### src/rtl/mmcm_ps_servo.sv
// Closed-loop phase servo for the slave MMCM. It integrates signed phase-error
// samples over a fixed window. From each window it issues a bounded burst of
// PSEN fine steps. It also tracks lock status and the net phase offset applied.
module mmcm_ps_servo #(
  parameter int ERR_W        = 8,
  parameter int ACC_W        = 16,
  parameter int WINDOW       = 64,
  parameter int DEADBAND     = 4,
  parameter int GAIN_SHIFT   = 2,
  parameter int MAX_STEPS    = 8,
  parameter int PS_TIMEOUT   = 64,
  parameter int LOCK_WINDOWS = 4,
  parameter int PSCNT_W      = 16
) (
  input  logic                      clk_in,
  input  logic                      reset_in,
  input  logic                      servo_en,
  input  logic                      err_valid,
  input  logic signed [ERR_W-1:0]   err_in,
  output logic                      ps_en,
  output logic                      ps_incdec,
  input  logic                      ps_done,
  output logic                      locked,
  output logic signed [PSCNT_W-1:0] ps_count,
  output logic                      timeout_err
);

  localparam int SCNT_W = $clog2(WINDOW + 1);
  localparam int STEP_W = $clog2(MAX_STEPS + 1);
  localparam int TMR_W  = $clog2(PS_TIMEOUT + 1);
  localparam int QCNT_W = $clog2(LOCK_WINDOWS + 1);

  localparam logic signed [ACC_W-1:0]   ACC_MAX   = {1'b0, {(ACC_W-1){1'b1}}};
  localparam logic signed [ACC_W-1:0]   ACC_MIN   = {1'b1, {(ACC_W-1){1'b0}}};
  localparam logic signed [PSCNT_W-1:0] PSCNT_MAX = {1'b0, {(PSCNT_W-1){1'b1}}};
  localparam logic signed [PSCNT_W-1:0] PSCNT_MIN = {1'b1, {(PSCNT_W-1){1'b0}}};

  typedef enum logic [1:0] {StAccum, StDecide, StStep, StWait} state_e;

  state_e                    r_state,   w_state_nxt;
  logic signed [ACC_W-1:0]   r_acc,     w_acc_nxt;
  logic [SCNT_W-1:0]         r_scnt,    w_scnt_nxt;
  logic [QCNT_W-1:0]         r_quiet,   w_quiet_nxt;
  logic [STEP_W-1:0]         r_steps,   w_steps_nxt;
  logic [TMR_W-1:0]          r_timer,   w_timer_nxt;
  logic                      r_incdec,  w_incdec_nxt;
  logic                      r_locked,  w_locked_nxt;
  logic signed [PSCNT_W-1:0] r_count,   w_count_nxt;
  logic                      r_tout,    w_tout_nxt;

  logic [ACC_W:0]            w_sum;
  logic signed [ACC_W-1:0]   w_acc_sum;
  logic [ACC_W-1:0]          w_abs;
  logic [ACC_W-1:0]          w_shr;
  logic [STEP_W-1:0]         w_steps;
  logic [QCNT_W-1:0]         w_quiet_inc;

  // Saturating window accumulator add and step-count derivation
  always_comb begin
    w_sum = {r_acc[ACC_W-1], r_acc} + {{(ACC_W + 1 - ERR_W){err_in[ERR_W-1]}}, err_in};
    if (w_sum[ACC_W] != w_sum[ACC_W-1]) begin
      w_acc_sum = w_sum[ACC_W] ? ACC_MIN : ACC_MAX;
    end else begin
      w_acc_sum = w_sum[ACC_W-1:0];
    end
    // The unsigned magnitude of ACC_MIN still fits in ACC_W bits.
    w_abs = r_acc[ACC_W-1] ? (~r_acc + ACC_W'(1)) : r_acc;
    w_shr = w_abs >> GAIN_SHIFT;
    if (w_shr == '0) begin
      w_steps = STEP_W'(1);
    end else if (w_shr > ACC_W'(MAX_STEPS)) begin
      w_steps = STEP_W'(MAX_STEPS);
    end else begin
      w_steps = w_shr[STEP_W-1:0];
    end
    w_quiet_inc = (r_quiet == QCNT_W'(LOCK_WINDOWS)) ? r_quiet : r_quiet + QCNT_W'(1);
  end

  // Next-state logic: accumulate, decide, then step/wait handshake with the MMCM
  always_comb begin
    w_state_nxt  = r_state;
    w_acc_nxt    = r_acc;
    w_scnt_nxt   = r_scnt;
    w_quiet_nxt  = r_quiet;
    w_steps_nxt  = r_steps;
    w_timer_nxt  = '0;
    w_incdec_nxt = r_incdec;
    w_locked_nxt = r_locked;
    w_count_nxt  = r_count;
    w_tout_nxt   = r_tout;
    unique case (r_state)
      StAccum: begin
        if (!servo_en) begin
          w_acc_nxt  = '0;
          w_scnt_nxt = '0;
        end else if (err_valid) begin
          w_acc_nxt  = w_acc_sum;
          w_scnt_nxt = r_scnt + SCNT_W'(1);
          if (r_scnt == SCNT_W'(WINDOW - 1)) begin
            w_state_nxt = StDecide;
          end
        end
      end
      StDecide: begin
        w_acc_nxt  = '0;
        w_scnt_nxt = '0;
        if (w_abs <= ACC_W'(DEADBAND)) begin
          w_quiet_nxt  = w_quiet_inc;
          w_locked_nxt = r_locked | (w_quiet_inc == QCNT_W'(LOCK_WINDOWS));
          w_state_nxt  = StAccum;
        end else begin
          w_locked_nxt = 1'b0;
          w_quiet_nxt  = '0;
          w_steps_nxt  = w_steps;
          w_incdec_nxt = (r_acc > 0);
          w_state_nxt  = StStep;
        end
      end
      StStep: begin
        // Timer counts cycles since the ps_en pulse, the pulse cycle included.
        w_timer_nxt = r_timer + TMR_W'(1);
        w_state_nxt = StWait;
      end
      StWait: begin
        if (ps_done) begin
          if (r_incdec) begin
            if (r_count != PSCNT_MAX) w_count_nxt = r_count + PSCNT_W'(1);
          end else begin
            if (r_count != PSCNT_MIN) w_count_nxt = r_count - PSCNT_W'(1);
          end
          w_steps_nxt = r_steps - STEP_W'(1);
          w_state_nxt = (r_steps != STEP_W'(1) && servo_en) ? StStep : StAccum;
        end else if (r_timer == TMR_W'(PS_TIMEOUT - 1)) begin
          w_tout_nxt   = 1'b1;
          w_locked_nxt = 1'b0;
          w_quiet_nxt  = '0;
          w_steps_nxt  = '0;
          w_state_nxt  = StAccum;
        end else begin
          w_timer_nxt = r_timer + TMR_W'(1);
        end
      end
      default: w_state_nxt = StAccum;
    endcase
  end

  // State registers with synchronous reset
  always_ff @(posedge clk_in) begin
    if (reset_in) begin
      r_state  <= StAccum;
      r_acc    <= '0;
      r_scnt   <= '0;
      r_quiet  <= '0;
      r_steps  <= '0;
      r_timer  <= '0;
      r_incdec <= 1'b0;
      r_locked <= 1'b0;
      r_count  <= '0;
      r_tout   <= 1'b0;
    end else begin
      r_state  <= w_state_nxt;
      r_acc    <= w_acc_nxt;
      r_scnt   <= w_scnt_nxt;
      r_quiet  <= w_quiet_nxt;
      r_steps  <= w_steps_nxt;
      r_timer  <= w_timer_nxt;
      r_incdec <= w_incdec_nxt;
      r_locked <= w_locked_nxt;
      r_count  <= w_count_nxt;
      r_tout   <= w_tout_nxt;
    end
  end

  assign ps_en       = (r_state == StStep);
  assign ps_incdec   = r_incdec;
  assign locked      = r_locked;
  assign ps_count    = r_count;
  assign timeout_err = r_tout;

endmodule

### config.mk
export PLATFORM = asap7
export DESIGN_NAME = mmcm_ps_servo
export DESIGN_NICKNAME = d
export VERILOG_FILES = /design/src/rtl/mmcm_ps_servo.sv
export SDC_FILE = /design/constraint.sdc
export NUM_CORES = 1
export LEC_CHECK = 0
export BUFFER_PORTS_ARGS = -buffer_cell BUFx2_ASAP7_75t_R
export CAP_MARGIN = 20
export CORE_MARGIN = 2.5
export CORE_UTILIZATION = 30
export CORNER = BC
export CTS_CLUSTER_DIAMETER = 50
export DETAILED_ROUTE_END_ITERATION = 8
export PLACE_DENSITY_LB_ADDON = 0.2
export SYNTH_ARGS = -nofsm -noshare
export SYNTH_HDL_FRONTEND = slang
export SYNTH_SLANG_ARGS = --single-unit
### constraint.sdc
# times in ps, capacitances in fF
create_clock -name clk_in -period 420 [get_ports clk_in]
set_input_delay 21 -clock clk_in [delete_from_list [all_inputs] [get_ports clk_in]]
set_output_delay 21 -clock clk_in [all_outputs]
set_load 5 [all_outputs]
# [Word level (Yosys, flattened, before mapping)]
# Index checks and enable logic that the tools add are counted.
# W data, S select, Z words.
[totals] reg_bits=58 inputBits=13 elab_cells=96
[classes] add_sub_neg=8 magnitude_cmp=3 eq_ne=20 mux=38 bitwise_logic=4 n_reduce_logical=13
[op_table] operator="$mux W16" n=8
[op_table] operator="$add A16 B2 Y16 const B" n=2
[op_table] operator="$ne A16 B16 Y1 const B" n=2
[op_table] operator="$pmux W16 S2" n=1
[op_table] operator="$mux W7" n=4
[op_table] operator="$pmux W7 S2" n=2
[op_table] operator="$mux W4" n=5
[op_table] operator="$add A16 B8 Y17" n=1
[op_table] operator="$gt A16 B1 Y1 const B" n=1
[op_table] operator="$le A16 B3 Y1 const B" n=1
[op_table] operator="$logic_not A16 Y1" n=1
[op_table] operator="$not A16 Y16" n=1
[op_table] operator="$sub A16 B2 Y16 const B" n=1
[op_table] operator="$add A7 B1 Y7 const B" n=2
[op_table] operator="$eq A7 B6 Y1 const B" n=2
[op_table] operator="$gt A14 B4 Y1 const B" n=1
[op_table] operator="$mux W2" n=7
[op_table] operator="$mux W3" n=4
[op_table] operator="$ne A2 B2 Y1 const B" n=6
[op_table] operator="$reduce_and A3 Y1" n=3
[op_table] operator="$pmux W2 S4" n=1
[op_table] operator="$pmux W4 S2" n=1
[op_table] operator="$reduce_and A4 Y1" n=2
[op_table] operator="$eq A3 B3 Y1 const B" n=2
[op_table] operator="17 further kinds" n=25

# [Depth between registers and ports, before layout]
# Gate-level depths: netlist (run 1).
[logic_depth] word_depth=8 ltp_mapped=14 depth_no_buf=13

# [Worst setup path before layout (run 1)]
# No wires, ideal clock.
[synth_path] path_type="flip-flop to flip-flop" start="register r_acc[1]" end="register r_acc[11]" arrival_time_ps=381.4 t_required_ps=404.9 setup_slack_ps=23.4 stages_incl_launch_ff=14 path_cell_list="DFFHQNx1 INVx1 OA211x2 OA22x2 BUFx2 OR4x1 AND4x1 AOI21x1 OA22x2 FAx1 OA21x2 BUFx2 AND4x1 OA31x2"
[synth_between] elab_chain_len=6
[synth_lines] item="start: declaration" line_no="41" rtl="logic signed [ACC_W-1:0] r_acc, w_acc_nxt;"
[synth_lines] item="start signal: assignment" line_no="162" rtl="r_acc <= w_acc_nxt;"
[synth_lines] item="$add A16 B8 Y17 (*)" line_no="60" rtl="w_sum = {r_acc[ACC_W-1], r_acc} + {{(ACC_W + 1 - ERR_W){err_in[ERR_W-1]}}, err_in};"
[synth_lines] item="$mux W16 / $ne A1 B1 Y1 (equally long branches)" line_no="62, 61"
[synth_lines] item="$mux W16 (*)" line_no="61" rtl="if (w_sum[ACC_W] != w_sum[ACC_W-1]) begin"
[synth_lines] item="$mux W16 (*)" line_no="96" rtl="end else if (err_valid) begin"
[synth_lines] item="$mux W16 (*)" line_no="93" rtl="if (!servo_en) begin"
[synth_lines] item="$pmux W16 S2 (*)" line_no="91" rtl="unique case (r_state)"
# Mark *: on every way between the ends. The rest lies on a longest branch, timed or not. The select of a mux whose other input is x is not followed.
# A chain may end at the register's enable or synchronous reset.

# [Worst setup path in the final report (run 1)]
[layout_path] start="register r_acc[4]" end="register r_acc[14]"
# Same word-level chain as after synthesis.

==> run summary, run 1 <==
The run finished with clean final reports. Of the synthesized area, sequential elements account for 23.9%. The areal power density over the cells is a little over 10000 mW/mm^2.

The final core area utilization is ~33%. The count of cells resized by post-cts repair is 0. In the routed design, unresolved DRC markers number 0. The register bit count reported by yosys is 58.

The detailed-router iteration count before antenna repair is 4. The worst path arrival time came out at about 440 ps. By startpoint and endpoint, the worst setup path is classified as flip-flop to flip-flop.

The maximum number of pins on one net before global-route repair is 25. Counting instances in the post-synthesis netlist gives the leading cell types as 73 x INVx1_ASAP7_75t_R, 58 x DFFHQNx1_ASAP7_75t_R, 42 x OA21x2_ASAP7_75t_R. The number of primary I/O pins is 33. The clock latency on the worst-skew pair is roughly 48 ps.

The remaining antenna violation count came out at 0. The via count of the first global-routing pass came out at between 4000 and 5000. The data required time at the worst endpoint is 464 ps. The maximum clock frequency is approximately 2.5 GHz. The share of synthesized area in the top cell type comes to about a quarter. Setup repair after global routing left no endpoint under its margin.

The final total power came out at ~0.00077 W. The number of nets handed over by synthesis was around 620. The total detailed-routing wirelength is approximately 1.5 mm. The cell count after synthesis came out at just over 600.

The final critical delay including setup and external delays is about 400 ps. The maximum net fanout on the critical path came out at 14. Once layout is complete, the cells apart from fillers number between 700 and 800. The average wire per standard cell came out at about 2.1 um. The CTS tree is built. The total of warnings raised by yosys is 1. The half-perimeter wire length of the detailed placement result came out at between 1 and 1.5 mm.

The detailed-route vias per instance is about 7.3. The largest total area in the synthesized netlist belongs to DFFHQNx1_ASAP7_75t_R. The quantity of I/O buffers inserted on ports is 32. The horizontal extent of the die came out at 20.4 um. The buffers inserted during post-CTS setup optimization came out at 0. The number of antenna diodes in the final layout is 0.

The largest individual stage delay along the critical path comes from the cell FAx1_ASAP7_75t_R. The prevailing post-synth register cell is DFFHQNx1_ASAP7_75t_R. The routability congestion estimate from global placement is 0.557. The number of max-slew violations in the final report is 0. The total count of hold-check failures in the final report is 0. The maximum buffer depth of the clock tree is 2. The clock skew came out at 3.55 ps. The post-synth design cell area is 70.8 um^2. The final sum of negative setup slack is 0 ps.

The die is 20.4 um tall. The average footprint of a synthesized cell came out at ~0.12 um^2. Traced cell by cell, the critical path runs through INVx1, AND2x2, OR3x1, AO21x1, AND4x1, AOI21x1, OA22x2, FAx1, OAI21x1, OA21x2, OA211x2, NOR2x1. The number of cells after detailed placement is just over 700. The clock transition time at the flip-flop clock pins of the worst setup and hold paths came out at between 15 and 20 ps.

The delay of the slowest critical-path stage is 77 ps. The first routing iteration left 106 violations. The final layout contains about 630 nets. The relative slew slack came out at roughly three fifths. For this block, the via count after detailed routing is 5300. The share of post-route cells with drive strength above 1 came out at around a third.

The area of the die is between 400 and 500 um^2. The global-route wire length before repair came out at 2.43 mm. The cell sitting at the root of the clock tree is a BUFx4_ASAP7_75t_R. The sum of overflow across all layers after global routing came out at 0. The kind of start point of the critical path is a flip-flop. The starting utilization of the core area came out at approximately 31%. The max-cap violation count is 0.

By area the synthesized netlist is led by DFFHQNx1_ASAP7_75t_R 24%, XNOR2x2_ASAP7_75t_R 7.5%, OA21x2_ASAP7_75t_R 6.1%, AO21x1_ASAP7_75t_R 4.8%, AND3x1_ASAP7_75t_R 4.7%. The hold buffer count at cts came out at 0. The maximum resistive drop on vdd is 0.00318 V. The number of clock sinks seen by CTS came out at 58. The most common cell in the synthesized netlist is INVx1_ASAP7_75t_R. The placement row count came out at 56. The number of buffers inserted during clock tree synthesis is 9.

The area growth from synthesis to layout is 6.82%. The actual transition at the worst max-transition pin is between 100 and 150 ps. The core footprint is 231 um^2.

The post-route clock period utilization came out at a little over nine tenths. The netlist uses 40 different library cells. The setup-violating endpoint count in the final report came out at 0. Of all flip-flops after synthesis, the portion carrying an async set or reset was 0%. The number of levels in the clock H-tree came out at 3.

The worst setup path is captured at a flip-flop. The min-delay analysis places its worst path in the category primary input to flip-flop. In the global route stage, overall resource usage came out at 4.46%. The static leakage power is roughly 51 nW.
## state kept, by name, indices dropped and copies added (netlist names)
signal / count
r_quiet: 3
ps_count: 16
r_steps: 4
r_scnt: 7
r_state: 2
r_acc: 16
ps_incdec: 1
r_timer: 7
locked: 1
timeout_err: 1
## area by class of cell
| class | instances | area, um^2 |
|---|---|---|
| fillers | 1092 | 155 |
| multi-input cells | 431 | 47.1 |
| flip-flops and latches | 58 | 16.9 |
| well taps | 112 | 3.27 |
| inverters | 73 | 3.19 |
| repair buffers | 39 | 2.95 |
| clock buffers | 14 | 2.01 |
| clock inverters | 2 | 0.146 |
## report_power, final
| part | switching, W | leakage (nW) | internal [W] |
|---|---|---|---|
| Combinational | 0.000150 | 39.7 | 0.000151 |
| Sequential | 0.0000288 | 9.53 | 0.000230 |
| Clock | 0.0000871 | 1.83 | 0.000125 |
## through the flow
step	hold WS, ps	setup slack, ps	instance area, um^2
after floorplan	36.6	23.4	70.8
after global placement	45.1	30.3	73.4
after detailed placement	45.8	21.0	73.4
after CTS	2.71	26.8	75.6
after global routing	2.60	10.6	75.6
final	5.89	19.6	75.6
## critical path, delay by kind of cell, from the launching register on
kind | cells | cell delay, ps
fa+ha+maj | 1 | 77
compound gates | 6 | 166
flops | 1 | 53
simple gates | 4 | 74
buf+inv | 1 | 23
## logic make-up (layout without fill, tap and decap cells)
group | count (synthesis) | after routing | share of synthesized area [%]
simple gates | 221 | 221 | 29.6
fa+ha+maj | 7 | 7 | 1.61
xor+xnor | 38 | 38 | 8.63
flops | 58 | 58 | 23.9
compound gates | 165 | 165 | 26.8
buf+inv | 118 | 128 | 9.52
## path summary, 6_finish.rpt
check                   startpoint                endpoint  slack (ps)  depth (start not counted)
min                        ps_done   r_timer[4]$_SDFF_PP0_           6                          3
min reg2reg  r_timer[0]$_SDFF_PP0_   r_timer[0]$_SDFF_PP0_          46                          1
max reg2reg  r_acc[4]$_SDFFE_PP0P_  r_acc[14]$_SDFFE_PP0P_          20                         12
max          r_acc[4]$_SDFFE_PP0P_  r_acc[14]$_SDFFE_PP0P_          20                         12
## layer usage
| metal | vias to the layer above | routed length [um] | global-route usage, % | part of all wire, % |
|---|---|---|---|---|
| M5 | 0 | 42 | 1.52 | 2.7 |
| M6 | 0 | 0 | 0 | 0 |
| M1 | 2124 | - | - | - |
| M3 | 200 | 760 | 9.03 | 49 |
| M7 | - | 0 | 0 | 0 |
| M2 | 2948 | 646 | 9.65 | 42 |
| M4 | 28 | 96 | 1.45 | 6.2 |
## placed cells by master, fill, tap and decap left out, types with 9 or more instances in the layout
cell / count
NAND2x1_ASAP7_75t_R: 36
AOI21x1_ASAP7_75t_R: 19
XNOR2x2_ASAP7_75t_R: 33
DFFHQNx1_ASAP7_75t_R: 58
BUFx2_ASAP7_75t_R: 33
OR4x1_ASAP7_75t_R: 11
AO21x1_ASAP7_75t_R: 39
OA21x2_ASAP7_75t_R: 42
AND2x2_ASAP7_75t_R: 30
BUFx4_ASAP7_75t_R: 9
AND3x1_ASAP7_75t_R: 38
OR3x1_ASAP7_75t_R: 24
AND4x1_ASAP7_75t_R: 23
OA211x2_ASAP7_75t_R: 21
INVx1_ASAP7_75t_R: 73
OR2x2_ASAP7_75t_R: 11
NOR2x1_ASAP7_75t_R: 27
(Power assumes the default switching activity.)
==> inputs of run 2 (changes only) <==
Settings changed: CAP_MARGIN 20 to 5.
Clock period 420 ps to 440 ps, I/O delays scaled along.
==> run summary, run 2 (synthesis gave the netlist of run 1 again) <==
The number of primary I/O pins is 33. The diode insertion count for antenna repair came out at 0. The number of clock buffers added by TritonCTS is 9. The tree is rooted in a BUFx4_ASAP7_75t_R.

The relative slew slack came out at a little under half. The cell internal power dissipation is around 0.00045 W. The library cells used most frequently in the layout, excluding fill and tap cells, are 73 x INVx1_ASAP7_75t_R, 58 x DFFHQNx1_ASAP7_75t_R, 42 x OA21x2_ASAP7_75t_R. The number of inserted filler cells in the final layout is ~1200. The starting utilization of the core area is 30.6%. The register share of total power is between 30% and 40%. The switching power as a share of total power came out at a little under two fifths. The worst path arrival time came out at between 400 and 500 ps. The critical path is of the flip-flop to flip-flop type. The count of cells resized by post-cts repair came out at 0.

The total detailed-routing wirelength came out at approximately 1.5 mm. The global-route wire length before repair is 2.41 mm. The number of design-rule violations left by the first detailed-router iteration came out at roughly 100.

The static leakage power is 50.4 nW. The clock transition time at the flip-flop clock pins of the worst setup and hold paths is roughly 19 ps. In this run the critical register-to-register path is launched from r_acc[0]$_SDFFE_PP0P_.

The final sum of negative setup slack is 0 ps. The number of nets in the final layout is 624. The maximum net fanout on the critical path came out at 14. The final core area utilization is 32.5%. The clock skew is between 2 and 3 ps. VDD sags by at most ~0.0027 V.

Routability-driven placement finished with a final weighted congestion of 0.547. The maximum buffer depth of the clock tree came out at 2. The relative contribution of the clock network to total power came out at between 20% and 30%. The quantity of I/O buffers inserted on ports is 32. Setup violations remaining at the end of the flow were counted as 0. The first detailed-routing pass took 2 iterations. The run finished with clean final reports. The via count of the first global-routing pass came out at around 4900.

The area overhead of the layout relative to synthesis is 6.00%. The remaining antenna violation count came out at 0. Tracing the worst setup path back leads to its startpoint at r_acc[0]$_SDFFE_PP0P_. TritonCTS built the clock tree.

The kind of start point of the critical path is a flip-flop. In the final layout, the share of cells above drive strength 1 is a little over a third. The overall track demand over capacity in global routing came out at between 4 and 5%.

After detailed routing, the number of vias per cell comes to about 7. The die outline height is 20.4 um. The signal on the critical path passes through INVx1, OA211x2, OA22x2, OR4x1, AND4x1, AOI21x1, OA22x2, FAx1, OAI21x1, OA211x2, OA21x2, NOR2x1. The start point of the worst hold path is ps_done. The combined area of the multi-input logic cells is between 40 and 50 um^2. The final critical delay including setup and external delays came out at around 410 ps.

The buffers inserted during post-CTS setup optimization is 0. After global routing the overflow that remains totals 0. The total area inside the core boundary comes to 231 um^2.

Static timing analysis puts the maximum clock frequency at between 2 and 2.5 GHz. The data required time at the worst endpoint is 484 ps. The post-route clock period utilization is 93.9%. The final total power is ~0.00072 W.

The sequential cell area is approximately 17 um^2. The actual transition at the worst max-transition pin came out at approximately 170 ps. The total count of hold-check failures in the final report is 0.

The maximum number of pins on one net before global-route repair came out at 33. The type of element capturing the critical path is a flip-flop. The hold buffer count at cts is 0. Setup repair after global routing left no endpoint under its margin. The total net switching power is around 0.00027 W.

Dividing the detail-routed wire length by the instance count gives about 2.1 um. The class of the most critical hold timing path is primary input to flip-flop. The placement row count is between 50 and 60. At the later pin of the worst-skew pair, clock insertion delay measures roughly 48 ps.

The horizontal extent of the die came out at around 20 um. Combinational cells account for about 40% of the total power. The number of max-slew violations in the final report is 0. The delay of the slowest critical-path stage came out at approximately 75 ps. In this run the number of H-tree levels came out at 3. The die covers approximately 410 um^2.

The number of clock sinks seen by CTS came out at between 50 and 60. The max-cap violation count came out at 0. After detailed routing, the number of remaining DRC violations is 0.

The half-perimeter wire length of the detailed placement result came out at 1.12 mm. The areal power density over the cells is ~9600 mW/mm^2. For this design, the slowest cell found on the critical path is FAx1_ASAP7_75t_R.

The most common library cell in the layout ignoring fill and taps is INVx1_ASAP7_75t_R. The total via count in the routed design came out at roughly 5200.
-- run 2: final timing paths --
check,to,slack (ps),cells after the start
max,r_acc[3]$_SDFFE_PP0P_,27,12
min reg2reg,timeout_err$_SDFFE_PP0P_,46,2
min,r_timer[4]$_SDFF_PP0_,4,3
max reg2reg,r_acc[3]$_SDFFE_PP0P_,27,12
-- run 2: cell type report --
type                            instances  share of cell area [%]
Multi-Input combinational cell        431                    62.8
Sequential cell                        58                    22.5
Tap cell                              112                    4.35
Inverter                               73                    4.26
Timing Repair Buffer                   35                    3.46
Clock buffer                           10                    1.81
Clock inverter                          6                   0.758
-- run 2: per-layer routing --
metal | part of all wire (%) | track usage, % | wire length, um
M2 | 44 | 10.0 | 672
M3 | 48 | 8.75 | 743
M4 | 5.0 | 1.04 | 76
M5 | 2.8 | 1.56 | 43
M6 | 0 | 0 | 0
M7 | 0 | 0 | 0
-- run 2: power groups by stage --
stage / registers [W] / logic, W / clock network, W
finish: 0.000249 / 0.000283 / 0.000185
detailed placement: 0.000257 / 0.000282 / 0
CTS: 0.000249 / 0.000283 / 0.000187
global placement: 0.000257 / 0.000280 / 0
global route: 0.000251 / 0.000295 / 0.000194
floorplan: 0.000238 / 0.000278 / 0
-- run 2: through the flow --
step	std cells	area (um^2)	setup WS, ps	hold slack (ps)
3_3_place_gp	709	73.1	34.1	44.6
5_1_grt	725	75.0	12.8	2.09
3_5_place_dp	709	73.1	26.7	46.0
2_1_floorplan	607	70.8	43.4	37.6
4_1_cts	725	75.0	29.2	1.82
6_report	725	75.0	26.7	4.16
-- run 2: critical path: cells and delay by family (launching register included) --
kind / cells / cell delay (ps)
flip-flops: 1 / 54
AND/OR/NAND/NOR: 3 / 51
AO/OA/AOI/OAI: 7 / 208
buffers and inverters: 1 / 17
adder cells (fa/ha/maj): 1 / 75
==> inputs of run 3 (changes only) <==
Clock period 440 ps to 470 ps, I/O delays scaled along.
==> run summary, run 3 (synthesis gave the netlist of run 1 again) <==
The library cells used most frequently in the layout, excluding fill and tap cells, are 73 x INVx1_ASAP7_75t_R, 58 x DFFHQNx1_ASAP7_75t_R, 42 x OA21x2_ASAP7_75t_R. The buffering stage count on the worst path with inverters included came out at 1. The number of max-slew violations in the final report came out at 0.

The number of nets in the final layout came out at 622. In this design, the largest share of critical-path delay is due to compound AO/OA/AOI/OAI gates. At the pin with the least slew margin, the transition time is 173 ps. The max-cap violation count came out at 0. The number of antenna diodes in the final layout is 0. The global-route wire length before repair came out at 2.41 mm. The run finished with clean final reports. The detailed-router iteration count before antenna repair is 4. Row generation in the floorplan step produced 56 rows. For this design, the sink count on the clock tree is slightly below 60. The horizontal extent of the die is 20.4 um. In this run the remaining antenna-violating nets after routing total 0.

The library cell used most frequently in the layout, excluding fill and tap cells, is INVx1_ASAP7_75t_R. The maximum buffer depth of the clock tree is 2. The instance area at placement is ~73 um^2. For this configuration, the core starts out at a cell density of between 30% and 40%. The class of the most critical hold timing path is primary input to flip-flop.

In this run the number of H-tree levels came out at 3. The tightest hold margin is ~9 ps. At the later pin of the worst-skew pair, clock insertion delay measures about 47 ps. After detailed routing, the average wire length per cell comes to approximately 2.1 um. After global routing the overflow that remains totals 0. The detailed-route vias per instance came out at slightly above 7. The maximum clock frequency is 2.40 GHz.

Setup violations remaining at the end of the flow were counted as 0. The final sum of negative setup slack is 0 ps. The hold buffer count at cts is 0.

On the critical path, the stage with the largest delay is an instance of FAx1_ASAP7_75t_R. TritonCTS built the clock tree. The final core area utilization is roughly 32%. In this run the vertical extent of the chip is ~20 um. The number of primary I/O pins is 33. The total area inside the core boundary comes to between 200 and 250 um^2. The worst setup path is captured at a flip-flop. STA classifies the critical path startpoint as a flip-flop. The total detailed-routing wirelength is 1.53 mm. The cell chosen for the clock root is BUFx4_ASAP7_75t_R. The number of buffers inserted during clock tree synthesis came out at 9.

The clock transition time at the flip-flop clock pins of the worst setup and hold paths is between 15 and 20 ps. For the final database, setup skew stands at approximately 2.9 ps. The areal power density over the cells is approximately 8700 mW/mm^2. For this run, the slowest stage of the critical path takes 74 ps. Setup repair after global routing left no endpoint under its margin. At the worst endpoint, the arrival time is 459 ps.

The count of buffers added on input and output ports is 32. The first routing iteration left around 150 violations. The via count of the first global-routing pass came out at about 4900. Traced cell by cell, the critical path runs through INVx1, OA211x2, OA22x2, OR4x1, AND4x1, AOI21x1, OA22x2, FAx1, OAI21x1, OA211x2, OA21x2, NOR2x1. The design draws roughly 0.00065 W. The worst path in the final design needs a cycle of 417 ps, including I/O delays and setup.

In the routed design, unresolved DRC markers number 0. The total count of hold-check failures in the final report is 0. The total via count in the routed design came out at approximately 5300. The area growth from synthesis to layout is 5.44%. Routability-driven placement finished with a final weighted congestion of 0.559.

Gates resized during post-CTS repair numbered 0. The die covers a little over 400 um^2. Across the VDD grid, the largest voltage drop is about 0.0015 V. The worst setup path category is flip-flop to flip-flop. Cells with a size suffix above 1 make up 34.5% of the layout.

The data required time at the worst endpoint came out at just over 500 ps. Global routing used between 4 and 5% of the available tracks. The maximum number of pins on one net before global-route repair came out at 33. The maximum net fanout on the critical path came out at 14. The static leakage power is 49.9 nW. The post-route clock period utilization came out at roughly nine tenths. The buffers inserted during post-CTS setup optimization is 0. The cell area after layout is roughly 75 um^2. The relative slew slack came out at approximately 46%. Once detailed placement completed, the half-perimeter wirelength came to approximately 1.1 mm.
[run 3: path summary, 6_finish.rpt]
kind                                               start  slack, ps                        to  cells after the start
worst max-delay path               r_acc[1]$_SDFFE_PP0P_         53     r_acc[3]$_SDFFE_PP0P_                     12
worst min register to register  timeout_err$_SDFFE_PP0P_         46  timeout_err$_SDFFE_PP0P_                      2
worst min-delay path                             ps_done          9     r_timer[4]$_SDFF_PP0_                      3
worst max register to register     r_acc[1]$_SDFFE_PP0P_         53     r_acc[3]$_SDFFE_PP0P_                     12
[run 3: metal layers]
layer	track usage, %	wire, um
M5	1.58	44
M7	0	0
M6	0	0
M4	1.06	95
M3	8.80	744
M2	9.94	648
[run 3: worst min-delay path, stage by stage]
cell	delay, ps
BUFx2_ASAP7_75t_R	14
INVx1_ASAP7_75t_R	8
OA211x2_ASAP7_75t_R	22
[run 3: final cells by class]
type,instances,area [um^2]
inverter,73,3.19
fill,1111,156
clock buffer,13,1.46
sequential,58,16.9
clock inverter,3,0.248
tap,112,3.27
timing repair buffer,33,2.42
multi-input combinational,431,47.1
[run 3: power breakdown]
part	switching [W]	internal, W	total (W)
Sequential	0.0000302	0.000205	0.000235
Clock	0.0000768	0.0000765	0.000153
Combinational	0.000128	0.000133	0.000261
Total	0.000235	0.000414	0.000649
[run 3: metrics by stage]
step,cells,setup WS (ps)
floorplan,607,73.4
global placement,707,60.9
detailed placement,707,52.6
CTS,723,55.5
global route,723,40.3
finish,723,52.9
